==> src/rtl/id_buf.sv <==
// IF/ID pipeline buffer: captures fetched instruction + incremented PC, splits decode fields.
// Latency: 1 clock from inputs to every output; async active-low reset clears all outputs.
// Backpressure: none by default; with ID_BUF_STALL_EN defined, in_stall holds all registers (flush still wins).
module id_buf (
  input  logic        clk,
  input  logic        rst_n,
  input  logic [15:0] in_instr,
  input  logic        in_haz,
  input  logic [5:0]  in_adder1,
`ifdef ID_BUF_STALL_EN
  input  logic        in_stall,
`endif
  output logic [15:0] out_haz,
  output logic [15:0] out_cntrl_logic,
  output logic        out_rst,
  output logic [5:0]  out_adder2,
  output logic [3:0]  out_op1_addr,
  output logic [3:0]  out_op2_addr,
  output logic [3:0]  out_imm_se2
);

  logic [15:0] r_instr;
  logic [5:0]  r_adder;
  logic        r_rst;
  logic        w_hold;

  // Hold only when stalled and no flush is requested; flush always takes priority.
`ifdef ID_BUF_STALL_EN
  assign w_hold = in_stall & ~in_haz;
`else
  assign w_hold = 1'b0;
`endif

  // Pipeline register: reset clears, flush inserts a bubble, otherwise capture unless held.
  always_ff @(posedge clk or negedge rst_n) begin
    if (!rst_n) begin
      r_instr <= 16'd0;
      r_adder <= 6'd0;
      r_rst   <= 1'b0;
    end else if (in_haz) begin
      r_instr <= 16'd0;
      r_adder <= 6'd0;
      r_rst   <= 1'b1;
    end else if (!w_hold) begin
      r_instr <= in_instr;
      r_adder <= in_adder1;
      r_rst   <= 1'b0;
    end
  end

  // Decode fields are straight slices of the registered word; opcode travels via out_cntrl_logic.
  assign out_haz         = r_instr;
  assign out_cntrl_logic = r_instr;
  assign out_op1_addr    = r_instr[11:8];
  assign out_op2_addr    = r_instr[7:4];
  assign out_imm_se2     = r_instr[3:0];
  assign out_adder2      = r_adder;
  assign out_rst         = r_rst;

endmodule

==> config.mk <==
export PLATFORM = ihp-sg13g2
export DESIGN_NAME = id_buf
export DESIGN_NICKNAME = d
export VERILOG_FILES = /design/src/rtl/id_buf.sv
export SDC_FILE = /design/constraint.sdc
export NUM_CORES = 1
export LEC_CHECK = 0
export BUFFER_PORTS_ARGS = -buffer_cell sg13g2_buf_4
export CAP_MARGIN = 5
export CORE_AREA = 18 18 81 84
export CTS_BUF_LIST = sg13g2_buf_4 sg13g2_buf_8 sg13g2_buf_16
export DETAILED_ROUTE_END_ITERATION = 6
export DIE_AREA = 0 0 99 102
export GPL_TIMING_DRIVEN = 0
export PLACE_DENSITY = 0.83
export SLEW_MARGIN = 20
export SYNTH_ARGS = -nofsm -noshare
export SYNTH_HDL_FRONTEND = slang
export SYNTH_SLANG_ARGS = --single-unit
==> constraint.sdc <==
create_clock -name clk -period 0.9 [get_ports clk]
set_clock_uncertainty 0.15 [all_clocks]
set_input_delay 0.09 -clock clk [delete_from_list [all_inputs] [get_ports clk]]
set_output_delay 0.09 -clock clk [all_outputs]
set_load 0.01 [all_outputs]
After elaboration in Yosys (flattened, before gate mapping)
Index checks and enable logic that the tools add are counted.
Operators by class
  divide/modulo/power cells: 0
  equal/unequal tests: 0
  $lt $le $gt $ge: 0
  shift-type cells: 0
  reductions and logical operators: 0
  muxes and demuxes: 3
  multiply operators: 0
  add/sub/neg operators: 0
  bitwise logic cells: 0
Operators with widths (number)
  16-bit 2-to-1 mux: 1
  6-bit 2-to-1 mux: 1
  1-bit 2-to-1 mux: 1
Word-level totals
  logic and storage cells: 6
  memories kept: 0
  latch bits: 0
  register bits after elaboration: 23
  memory bits (read-only): 0
  RAM bits: 0
  output and inout bits: 51

Longest topological paths before layout
Gate-level depths: netlist (run 1).
  depth after elaboration: 1
  depth in mapped cells: 2
  mapped depth without buffers: 1

Least setup slack after synthesis (run 1)
OpenSTA, ideal clock, no wires.
  path kind: flip-flop to output port
  start: register r_instr[0], in the netlist out_cntrl_logic[0]
  end: output out_haz[0]
  path buffers: 1
  slack: 375 ps
  arrival time: 285 ps
  stages on the path, launching flop included: 2
  cells stage by stage: dfrbpq_1 -> buf_1
RTL lines
  start, declared: RTL line 22  | logic [15:0] r_instr;
  start signal, assigned: RTL line 45  | r_instr <= in_instr;
  end, declared: RTL line 13  | output logic [15:0] out_haz,
No word-level cell between the ends.

Worst setup path in the final report (run 1)
  start: register r_instr[10], in the netlist out_cntrl_logic[10]
  end: output out_op1_addr[2]
RTL lines
  end, declared: RTL line 17  | output logic [3:0] out_op1_addr,
No word-level cell between the ends.

==> results of run 1 <==
layout make-up:
| type | count | area (um^2) |
|---|---|---|
| Fill cell | 132 | 748 |
| Sequential cell | 23 | 1130 |
| Multi-Input combinational cell | 22 | 272 |
| Buffer | 30 | 250 |
| Clock inverter | 1 | 5.44 |
| Clock buffer | 5 | 72.6 |
| Timing Repair Buffer | 105 | 1530 |
power by group through the flow:
stage / clock network (mW) / registers, mW / logic [mW]
final: 0.408 / 1.45 / 0.398
after CTS: 0.417 / 1.44 / 0.398
after global placement: 0 / 1.46 / 0.317
after floorplan: 0 / 1.47 / 0.0962
after global routing: 0.464 / 1.45 / 0.422
after detailed placement: 0 / 1.46 / 0.329
stage by stage:
step	total power [mW]	util [%]	hold slack (ns)	setup WS, ns
4_1_cts	2.26	81.3	0.152	0.0881
2_1_floorplan	1.56	-	-0.0278	0.375
6_report	2.25	81.4	0.150	0.0853
5_1_grt	2.33	81.4	0.163	0.0306
3_5_place_dp	1.79	69.2	0.0562	0.0803
3_3_place_gp	1.77	68.3	0.0544	0.319
cell usage in the layout (no fill, tap or decap):
| cell | n |
|---|---|
| buf_4 | 80 |
| inv_1 | 1 |
| nor2b_1 | 2 |
| dfrbpq_1 | 22 |
| buf_1 | 33 |
| buf_8 | 2 |
| dfrbpq_2 | 1 |
| nor2b_2 | 20 |
| dlygate4sd3_1 | 25 |
registers in the layout, indices dropped and copies added, names as in the netlist:
signal and cells:
out_cntrl_logic 16, out_adder2 6, out_rst 1
per-layer routing:
| layer | track usage [%] | vias to the layer above | routed length (um) |
|---|---|---|---|
| Metal1 | - | 442 | - |
| Metal2 | 21.3 | 342 | 3180 |
| Metal3 | 7.92 | 4 | 1510 |
| Metal4 | 0 | 0 | 20 |
| Metal5 | 0 | - | 0 |
cell families after synthesis:
| logic type | Yosys count |
|---|---|
| buffers and inverters | 30 |
| flip-flops | 23 |
| AND/OR/NAND/NOR | 22 |
repair_timing:
action	4_1_cts	5_1_grt
endpoints found under the hold margin	23	0
gates resized for setup	0	1
endpoints found under the setup margin	0	1
hold buffers	25	0
path summary, 6_finish.rpt:
kind	start	end	cells after the start
min in group clk	in_haz	out_cntrl_logic[9]	4
worst min-delay path	rst_n	out_cntrl_logic[4]	2
worst max-delay path	out_cntrl_logic[10]	out_op1_addr[2]	2
max in group asynchronous	rst_n	out_cntrl_logic[13]	2
==> out/summary.txt, run 1 <==
CP startpoint kind -> flip-flop
XOR/XNOR share of the synthesized area -> 0%
Core Footprint -> 4010 um^2
Pin count of the biggest net entering global routing -> 9
Fmax -> 1230 MHz
Mapped cell area -> 1650 um^2
Routed Antenna Nets -> 0
Non-Filler Cell Area, Final -> 3260 um^2
Via density -> 4.24
First-pass DRT Iterations -> 4
IO buf count -> 75
Static leakage -> 90.5 nW
Minimum clock period -> 0.815 ns
Vias post-DR -> 788
Avg Synthesized Cell Area -> 22.0 um^2
First-pass GRT wire length -> 7.05 mm
DP Cell Count -> 155
Share of the clock period used by the worst path -> 90.5%
Bufs and invs on worst path -> 2
Maximum VDD drop -> 0.00351 V
Synth top area cells -> dfrbpq_1 68%, nor2b_2 15%, buf_1 12%, buf_8 2.9%, nor2b_1 1.1%
Starting density of the core -> 41.1%
P_sw -> 0.343 mW
Die width -> 99 um
Crit-path cells -> buf_1 -> buf_4
Post-synthesis compound-gate area fraction -> 0%
Clk sinks -> 23
Clock root cell -> buf_4
GP Congestion -> 0.495
1st-iter DRT viols -> 44
Status -> complete, no violations
# DRC -> 0
Worst setup EP type -> primary output
Final hold vios -> 0
Number of tapcells -> 0
Synthesized flop and latch total -> 23
Site row count -> 17
Dpl hpwl -> 3.54 mm
Power share of the combinational group -> 17.7%
Post-Synthesis Cells -> 75
Area delta synth->final -> 97.8%
Crit Path Class -> reg -> out
Main combinational cell family by area after synthesis -> simple AND/OR/NAND/NOR gates
Seq/Total Area, Yosys -> 68.3%
Share of post-route cells with drive strength above 1 -> 55.4%
Post-CTS setup buffers -> 0
Setup_tns -> 0 ns
Simple-Gate Fraction of Synth Area -> 16.5%
Num CTS Buffers -> 5
Die ar. -> 10,100 um^2
Sequential Power Share -> 64.2%
Slew @ Worst Pin -> 0.245 ns
Final std cells w/o fill -> 186
Initial antenna violation count -> 0
Power Density -> 690 nW/um^2
Main synth FF type -> dfrbpq_1
Relative slew slack -> 90.2%
Slew Limit Fails -> 0
Setup violations, final -> 0
Worst min-delay path category -> in -> async
Layout Nets -> 212
Average wire per cell in the routed design -> 25.4 um
Clock share of power -> 18.1%
CTS tree -> done
CP required -> 0.66 ns
Netlist cell types -> 5
Count leader, synth -> buf_1
Area leader, netlist -> dfrbpq_1
Top cell type's share of synthesized area -> 68.3%
RSZ-0062 raised after global routing -> false
DIE HEIGHT -> 102 um
Max clock buf depth -> 2
Post-synth top cells -> 28 x buf_1, 23 x dfrbpq_1, 20 x nor2b_2
Post-synthesis mux area share -> 0%
H-tree depth -> 2
Clock slew at reported path FFs -> 0.04 ns
Max-fanout violation count -> 0
Ys Warns -> 1
Synthesized Nets -> 100
Number of global-route vias before repair -> 869
Int Power -> 1.91 mW
Arr. time, crit path -> 0.57 ns
CP max stage cell -> dfrbpq_2
Cell family with most CP delay -> flip-flops
IO Count -> 76
Gr usage total -> 6.96%
Post-Route WL -> 4.72 mm
Post-DP Area -> 2770 um^2
CP peak stage delay -> 0.20 ns
Antenna Cells -> 0
Max Cap Viol -> 0
Critical-path maximum fanout -> 3
GR Overflow Total -> 0
Sw frac -> 15.2%
No activity file was read; power rests on OpenSTA's default activity.
==> inputs of run 2 (changes only) <==
--- a/config.mk
+++ b/config.mk
@@ -7,12 +7,11 @@
 export LEC_CHECK = 0
 export BUFFER_PORTS_ARGS = -buffer_cell sg13g2_buf_4
 export CAP_MARGIN = 5
-export CORE_AREA = 18 18 81 84
+export CORE_UTILIZATION = 35
 export CTS_BUF_LIST = sg13g2_buf_4 sg13g2_buf_8 sg13g2_buf_16
 export DETAILED_ROUTE_END_ITERATION = 6
-export DIE_AREA = 0 0 99 102
 export GPL_TIMING_DRIVEN = 0
-export PLACE_DENSITY = 0.83
+export PLACE_DENSITY = 0.7
 export SLEW_MARGIN = 20
 export SYNTH_ARGS = -nofsm -noshare
 export SYNTH_HDL_FRONTEND = slang
==> run 2 against run 1 <==
  * Wire length shrank 4.8%
  * Sequential cell count unchanged
  * Combinational power about the same
  * Total power decreased by 0.18%
  * Maximum frequency decreased by 2.0%
  * First-iteration DRC count is 34% lower
  * Hold slack got worse by 0.087 ns
  * Non-clock buffer count increased by 1
  * Setup slack got worse by 0.017 ns
  * Clock-buffer cell count unchanged
  * Critical path type unchanged
  * Largest cell class unchanged
==> out/summary.txt, run 2 (synthesized netlist as in run 1, its figures left out) <==
Metal3 Usage GRT -> 7.98% (+0.063 points)
Via density -> 4.28 (+0.98%)
IO Count -> 76 (unchanged)
1st-iter DRT viols -> 29 (-34%)
Max Cap Viol -> 0 (unchanged)
Number of global-route vias before repair -> 893 (+2.8%)
Antenna Cells -> 0 (unchanged)
Clock slew at reported path FFs -> 0.04 ns (about the same)
Vias post-DR -> 800 (+1.5%)
Fmax -> 1200 MHz (-2.0%)
# DRC -> 0 (unchanged)
Minimum clock period -> 0.832 ns (+0.0170 ns)
Worst setup EP type -> primary output
Non-Filler Cell Area, Final -> 3270 um^2 (+0.17%)
Final hold vios -> 0 (unchanged)
Sequential cell area -> 1130 um^2 (-0.16%)
Average wire per cell in the routed design -> 24.0 um (-5.3%)
Worst min-delay path category -> in -> async
Static leakage -> 113 nW (+25%)
Setup_tns -> 0 ns (unchanged)
CP startpoint kind -> flip-flop
Relative slew slack -> 90.1% (-0.10 points)
First-pass DRT Iterations -> 4 (unchanged)
Clock root cell -> buf_4
Metal3 wire len -> 1.69 mm (+12%)
GR Overflow Total -> 0 (unchanged)
Share of post-route cells with drive strength above 1 -> 54.5% (-0.83 points)
Setup violations, final -> 0 (unchanged)
Most common cell after layout, fill and taps aside -> buf_4
CP max stage cell -> dfrbpq_1
Maximum VDD drop -> 0.00698 V (+99%)
Slew Limit Fails -> 0 (unchanged)
Max reg flops -> 16 (unchanged)
Multi-input gate area -> 272 um^2 (unchanged)
CP peak stage delay -> 0.21 ns (about the same)
RSZ-0062 raised after global routing -> false
CP required -> 0.66 ns (about the same)
Arr. time, crit path -> 0.59 ns (+0.02 ns)
Crit Path Class -> reg -> out
Fill count -> 171 (+30%)
Power Density -> 688 nW/um^2 (-0.35%)
Metal2 Track Usage GR -> 18.1% (-3.2 points)
Wl on Metal2 -> 2.76 mm (-13%)
Die ar. -> 10,700 um^2 (+6.4%)
Clk sinks -> 23 (unchanged)
DIE HEIGHT -> 104 um (+1.6%)
Number of tapcells -> 0 (unchanged)
Gr usage total -> 6.18% (-0.78 points)
Share of the clock period used by the worst path -> 92.4% (+1.9 points)
Num CTS Buffers -> 5 (unchanged)
H-tree depth -> 2 (unchanged)
Starting density of the core -> 37.7% (-3.5 points)
Status -> complete, no violations
Layout Nets -> 213 (+0.47%)
Core Footprint -> 4380 um^2 (+9.2%)
Pin count of the biggest net entering global routing -> 9 (unchanged)
Initial antenna violation count -> 0 (unchanged)
Max-fanout violation count -> 0 (unchanged)
Routed Antenna Nets -> 0 (unchanged)
Most frequent cells in the layout -> 80 x buf_4, 34 x buf_1, 25 x dlygate4sd3_1
Site row count -> 17 (unchanged)
Most used routing layer -> Metal2
Slew @ Worst Pin -> 0.248 ns (+0.00261 ns)
CTS tree -> done
Metal4 Use GR -> 0% (unchanged)
Dpl hpwl -> 3.47 mm (-1.9%)
Max clock buf depth -> 2 (unchanged)
IO buf count -> 75 (unchanged)
Post-Route WL -> 4.49 mm (-4.8%)
Dpl ws -> 0.0476 ns (-0.0326 ns)
Worst hold slack -> 0.0637 ns (-0.0867 ns)
GP Congestion -> 0.492 (-0.67%)
Overall power -> 2.25 mW (-0.18%)
Resize count post-CTS -> 0 (unchanged)
Area delta synth->final -> 98.1%
Die width -> 104 um (+4.7%)
DR WL Metal4 -> 33 um (+65%)
Post-DP Area -> 2780 um^2 (+0.26%)
Crit-path cells -> buf_1 -> buf_4
Critical-path maximum fanout -> 3 (unchanged)
First-pass GRT wire length -> 6.83 mm (-3.1%)
Fin worst setup slack -> 0.0683 ns (-0.0170 ns)
## run 2: cell type report
type | count | area share (%)
clock buffer | 5 | 2.22
clock inverter | 1 | 0.167
buffer | 30 | 7.66
timing repair buffer | 106 | 47.1
multi-input combinational | 22 | 8.33
sequential | 23 | 34.5
## run 2: where the power goes
group / internal [mW] / total, mW / switching [mW]
clock: 0.208 / 0.407 / 0.200
combinational: 0.274 / 0.396 / 0.122
sequential: 1.43 / 1.44 / 0.0176
## run 2: timing repair
action / in CTS / in global routing
hold buffers: 25 / 0
setup buffers: 0 / 0
endpoints found under the hold margin: 23 / 0
setup endpoints to repair: 0 / 0
## run 2: stage by stage
| step | std cells | utilization, % |
|---|---|---|
| 2_1_floorplan | 75 | - |
| 3_3_place_gp | 150 | 62.5 |
| 3_5_place_dp | 156 | 63.5 |
| 4_1_cts | 187 | 74.6 |
| 5_1_grt | 187 | 74.6 |
| 6_report | 187 | 74.6 |
## run 2: critical path: cells and delay by family, from the launching register on
kind,cells,cell delay (ns)
flops,1,0.21
buf+inv,2,0.19
## run 2: worst paths after layout
kind / startpoint / endpoint / slack (ns) / cells past startpoint
worst max-delay path: out_cntrl_logic[8] / out_op1_addr[0] / 0.07 / 2
worst min-delay path: rst_n / out_cntrl_logic[9] / 0.06 / 2
max in group asynchronous: rst_n / out_adder2[4] / 0.25 / 3
min in group clk: in_haz / out_cntrl_logic[12] / 0.21 / 4
## run 2: layer usage
| metal | vias to the layer above | share of wire, % |
|---|---|---|
| Metal1 | 443 | - |
| Metal2 | 353 | 62 |
| Metal4 | 0 | 0.73 |
| Metal5 | - | 0 |
| Metal3 | 4 | 38 |
==> inputs of run 3 (changes only) <==
--- a/config.mk
+++ b/config.mk
@@ -7,11 +7,13 @@
 export LEC_CHECK = 0
 export BUFFER_PORTS_ARGS = -buffer_cell sg13g2_buf_4
 export CAP_MARGIN = 5
+export CORE_MARGIN = 30
 export CORE_UTILIZATION = 35
 export CTS_BUF_LIST = sg13g2_buf_4 sg13g2_buf_8 sg13g2_buf_16
 export DETAILED_ROUTE_END_ITERATION = 6
 export GPL_TIMING_DRIVEN = 0
 export PLACE_DENSITY = 0.7
+export SETUP_SLACK_MARGIN = 0.3
 export SLEW_MARGIN = 20
 export SYNTH_ARGS = -nofsm -noshare
 export SYNTH_HDL_FRONTEND = slang
==> run 3 against run 2 <==
  * The flow now finishes with violations (hold timing)
  * Clock power is essentially flat
  * Sequential power is essentially flat
  * Via count shrank 9.5%
  * Sequential cell count is the same
  * Sequential share of layout area shrank 1.1 points
  * Hold slack lost 0.20 ns
  * Highest routed layer unchanged
==> out/summary.txt, run 3 (synthesized netlist as in run 1, its figures left out) <==
Status -> finished with violations
Failing checks -> hold timing
First-pass DRT Iterations -> 2 (-2)
Site row count -> 18 (+1)
Worst min-delay path category -> in -> reg
Via density -> 4.41 (+3.2%)
Share of the clock period used by the worst path -> 89.3% (-3.1 points)
Antenna Cells -> 0 (unchanged)
Maximum VDD drop -> 0.0125 V (+80%)
Worst setup EP type -> primary output
Share of post-route cells with drive strength above 1 -> 95.1% (+41 points)
1st-iter DRT viols -> 29 (unchanged)
Max-fanout violation count -> 0 (unchanged)
Most frequent cells in the layout -> 52 x buf_8, 39 x buf_4, 26 x buf_2
CP startpoint kind -> flip-flop
Max clock buf depth -> 2 (unchanged)
Worst hold slack -> -0.134 ns (-0.198 ns)
Num CTS Buffers -> 5 (unchanged)
Dpl ws -> 0.0609 ns (+0.0133 ns)
Most common cell after layout, fill and taps aside -> buf_8
Power Density -> 679 nW/um^2 (-1.3%)
GR Overflow Total -> 0 (unchanged)
DIE HEIGHT -> 129 um (+24%)
IO Count -> 76 (unchanged)
Worst Setup EP -> out_haz[0]
Die ar. -> 16,500 um^2 (+54%)
First-pass GRT wire length -> 7.06 mm (+3.4%)
IO buf count -> 75 (unchanged)
Max reg flops -> 16 (unchanged)
Relative slew slack -> 94.9% (+4.8 points)
Number of tapcells -> 0 (unchanged)
H-tree depth -> 2 (unchanged)
Initial antenna violation count -> 0 (unchanged)
Post-Route WL -> 5.68 mm (+26%)
Layout Nets -> 190 (-11%)
Minimum clock period -> 0.804 ns (-0.0280 ns)
Clock slew at reported path FFs -> 0.04 ns (about the same)
Gr usage total -> 4.25% (-1.9 points)
CP required -> 0.66 ns (about the same)
Worst Setup SP -> out_cntrl_logic[0]
Critical-path maximum fanout -> 3 (unchanged)
Starting density of the core -> 35.6% (-2.1 points)
Pin count of the biggest net entering global routing -> 9 (unchanged)
Area delta synth->final -> 111%
Fill count -> 169 (-1.2%)
RSZ-0062 raised after global routing -> true
Max Cap Viol -> 0 (unchanged)
Clk sinks -> 23 (unchanged)
Core Footprint -> 4640 um^2 (+5.9%)
Slew @ Worst Pin -> 0.127 ns (-0.121 ns)
Clock root cell -> buf_4
Crit Path Class -> reg -> out
Setup violations, final -> 0 (unchanged)
# DRC -> 0 (unchanged)
Number of global-route vias before repair -> 820 (-8.2%)
Fmax -> 1240 MHz (+3.5%)
Average wire per cell in the routed design -> 34.6 um (+44%)
Setup_tns -> 0 ns (unchanged)
CTS tree -> done
Slew Limit Fails -> 0 (unchanged)
Fin worst setup slack -> 0.0963 ns (+0.0280 ns)
GP Congestion -> 0.567 (+15%)
Vias post-DR -> 724 (-9.5%)
Routed Antenna Nets -> 0 (unchanged)
Static leakage -> 131 nW (+16%)
Final hold vios -> 23 (+23)
Die width -> 129 um (+24%)
Arr. time, crit path -> 0.56 ns (-0.03 ns)
-- run 3: cell types whose count changed in the layout (fill, tap and decap cells not counted) --
cell / delta
buf_1: -33
buf_2: +26
buf_4: -41
buf_8: +50
dfrbpq_1: -19
dfrbpq_2: +19
dlygate4sd3_1: -25
-- run 3: worst min path at each step --
stage / end / slack, ns / cells after the start / start
2_1_floorplan: out_rst / -0.03 / 0 / in_haz
4_1_cts: out_rst / -0.14 / 1 / in_haz
5_1_grt: out_rst / -0.15 / 1 / in_haz
6_report: out_rst / -0.13 / 1 / in_haz
3_5_place_dp: out_rst / 0.06 / 1 / in_haz
3_3_place_gp: out_rst / 0.06 / 1 / in_haz
-- run 3: power breakdown --
part,internal (mW),switching (mW)
clock network,0.208,0.199
registers,1.44,0.0288
logic,0.343,0.136
total,2.00,0.364
-- run 3: what timing repair did --
action                                  4_1_cts  5_1_grt
endpoints found under the setup margin       83       55
cloned                                        0        0
setup buffers                                 0        2
hold endpoints to repair                     23       23
pin swaps                                     0        0
gates resized for setup                      83       17
-- run 3: through the flow --
step | cells | power [mW] | utilization, % | hold slack [ns] | instance area [um^2]
after global placement | 150 | 1.78 | 59.0 | 0.0560 | 2740
after global routing | 164 | 2.43 | 74.9 | -0.146 | 3470
final | 164 | 2.36 | 74.9 | -0.134 | 3470
after floorplan | 75 | 1.56 | - | -0.0278 | 1650
after CTS | 162 | 2.32 | 70.7 | -0.141 | 3280
after detailed placement | 156 | 1.80 | 60.0 | 0.0597 | 2780
-- run 3: cell type report --
cell class	instances	area [um^2]	share of cell area, %
Timing Repair Buffer	83	1560	44.9
Sequential cell	23	1160	33.4
Buffer	30	403	11.6
Multi-Input combinational cell	22	272	7.83
Clock buffer	5	72.6	2.09
Clock inverter	1	5.44	0.157
-- run 3: worst max-delay path, cell delays in order (launching register included) --
cell	delay, ns
dfrbpq_2	0.22
buf_8	0.09
buf_8	0.07
-- run 3: metal layers --
metal	GRT usage (%)	routed length, um	vias to the layer above
Metal5	0	0	-
Metal4	0	1	0
Metal3	6.20	2260	2
Metal2	11.4	3420	325
Metal1	-	-	397
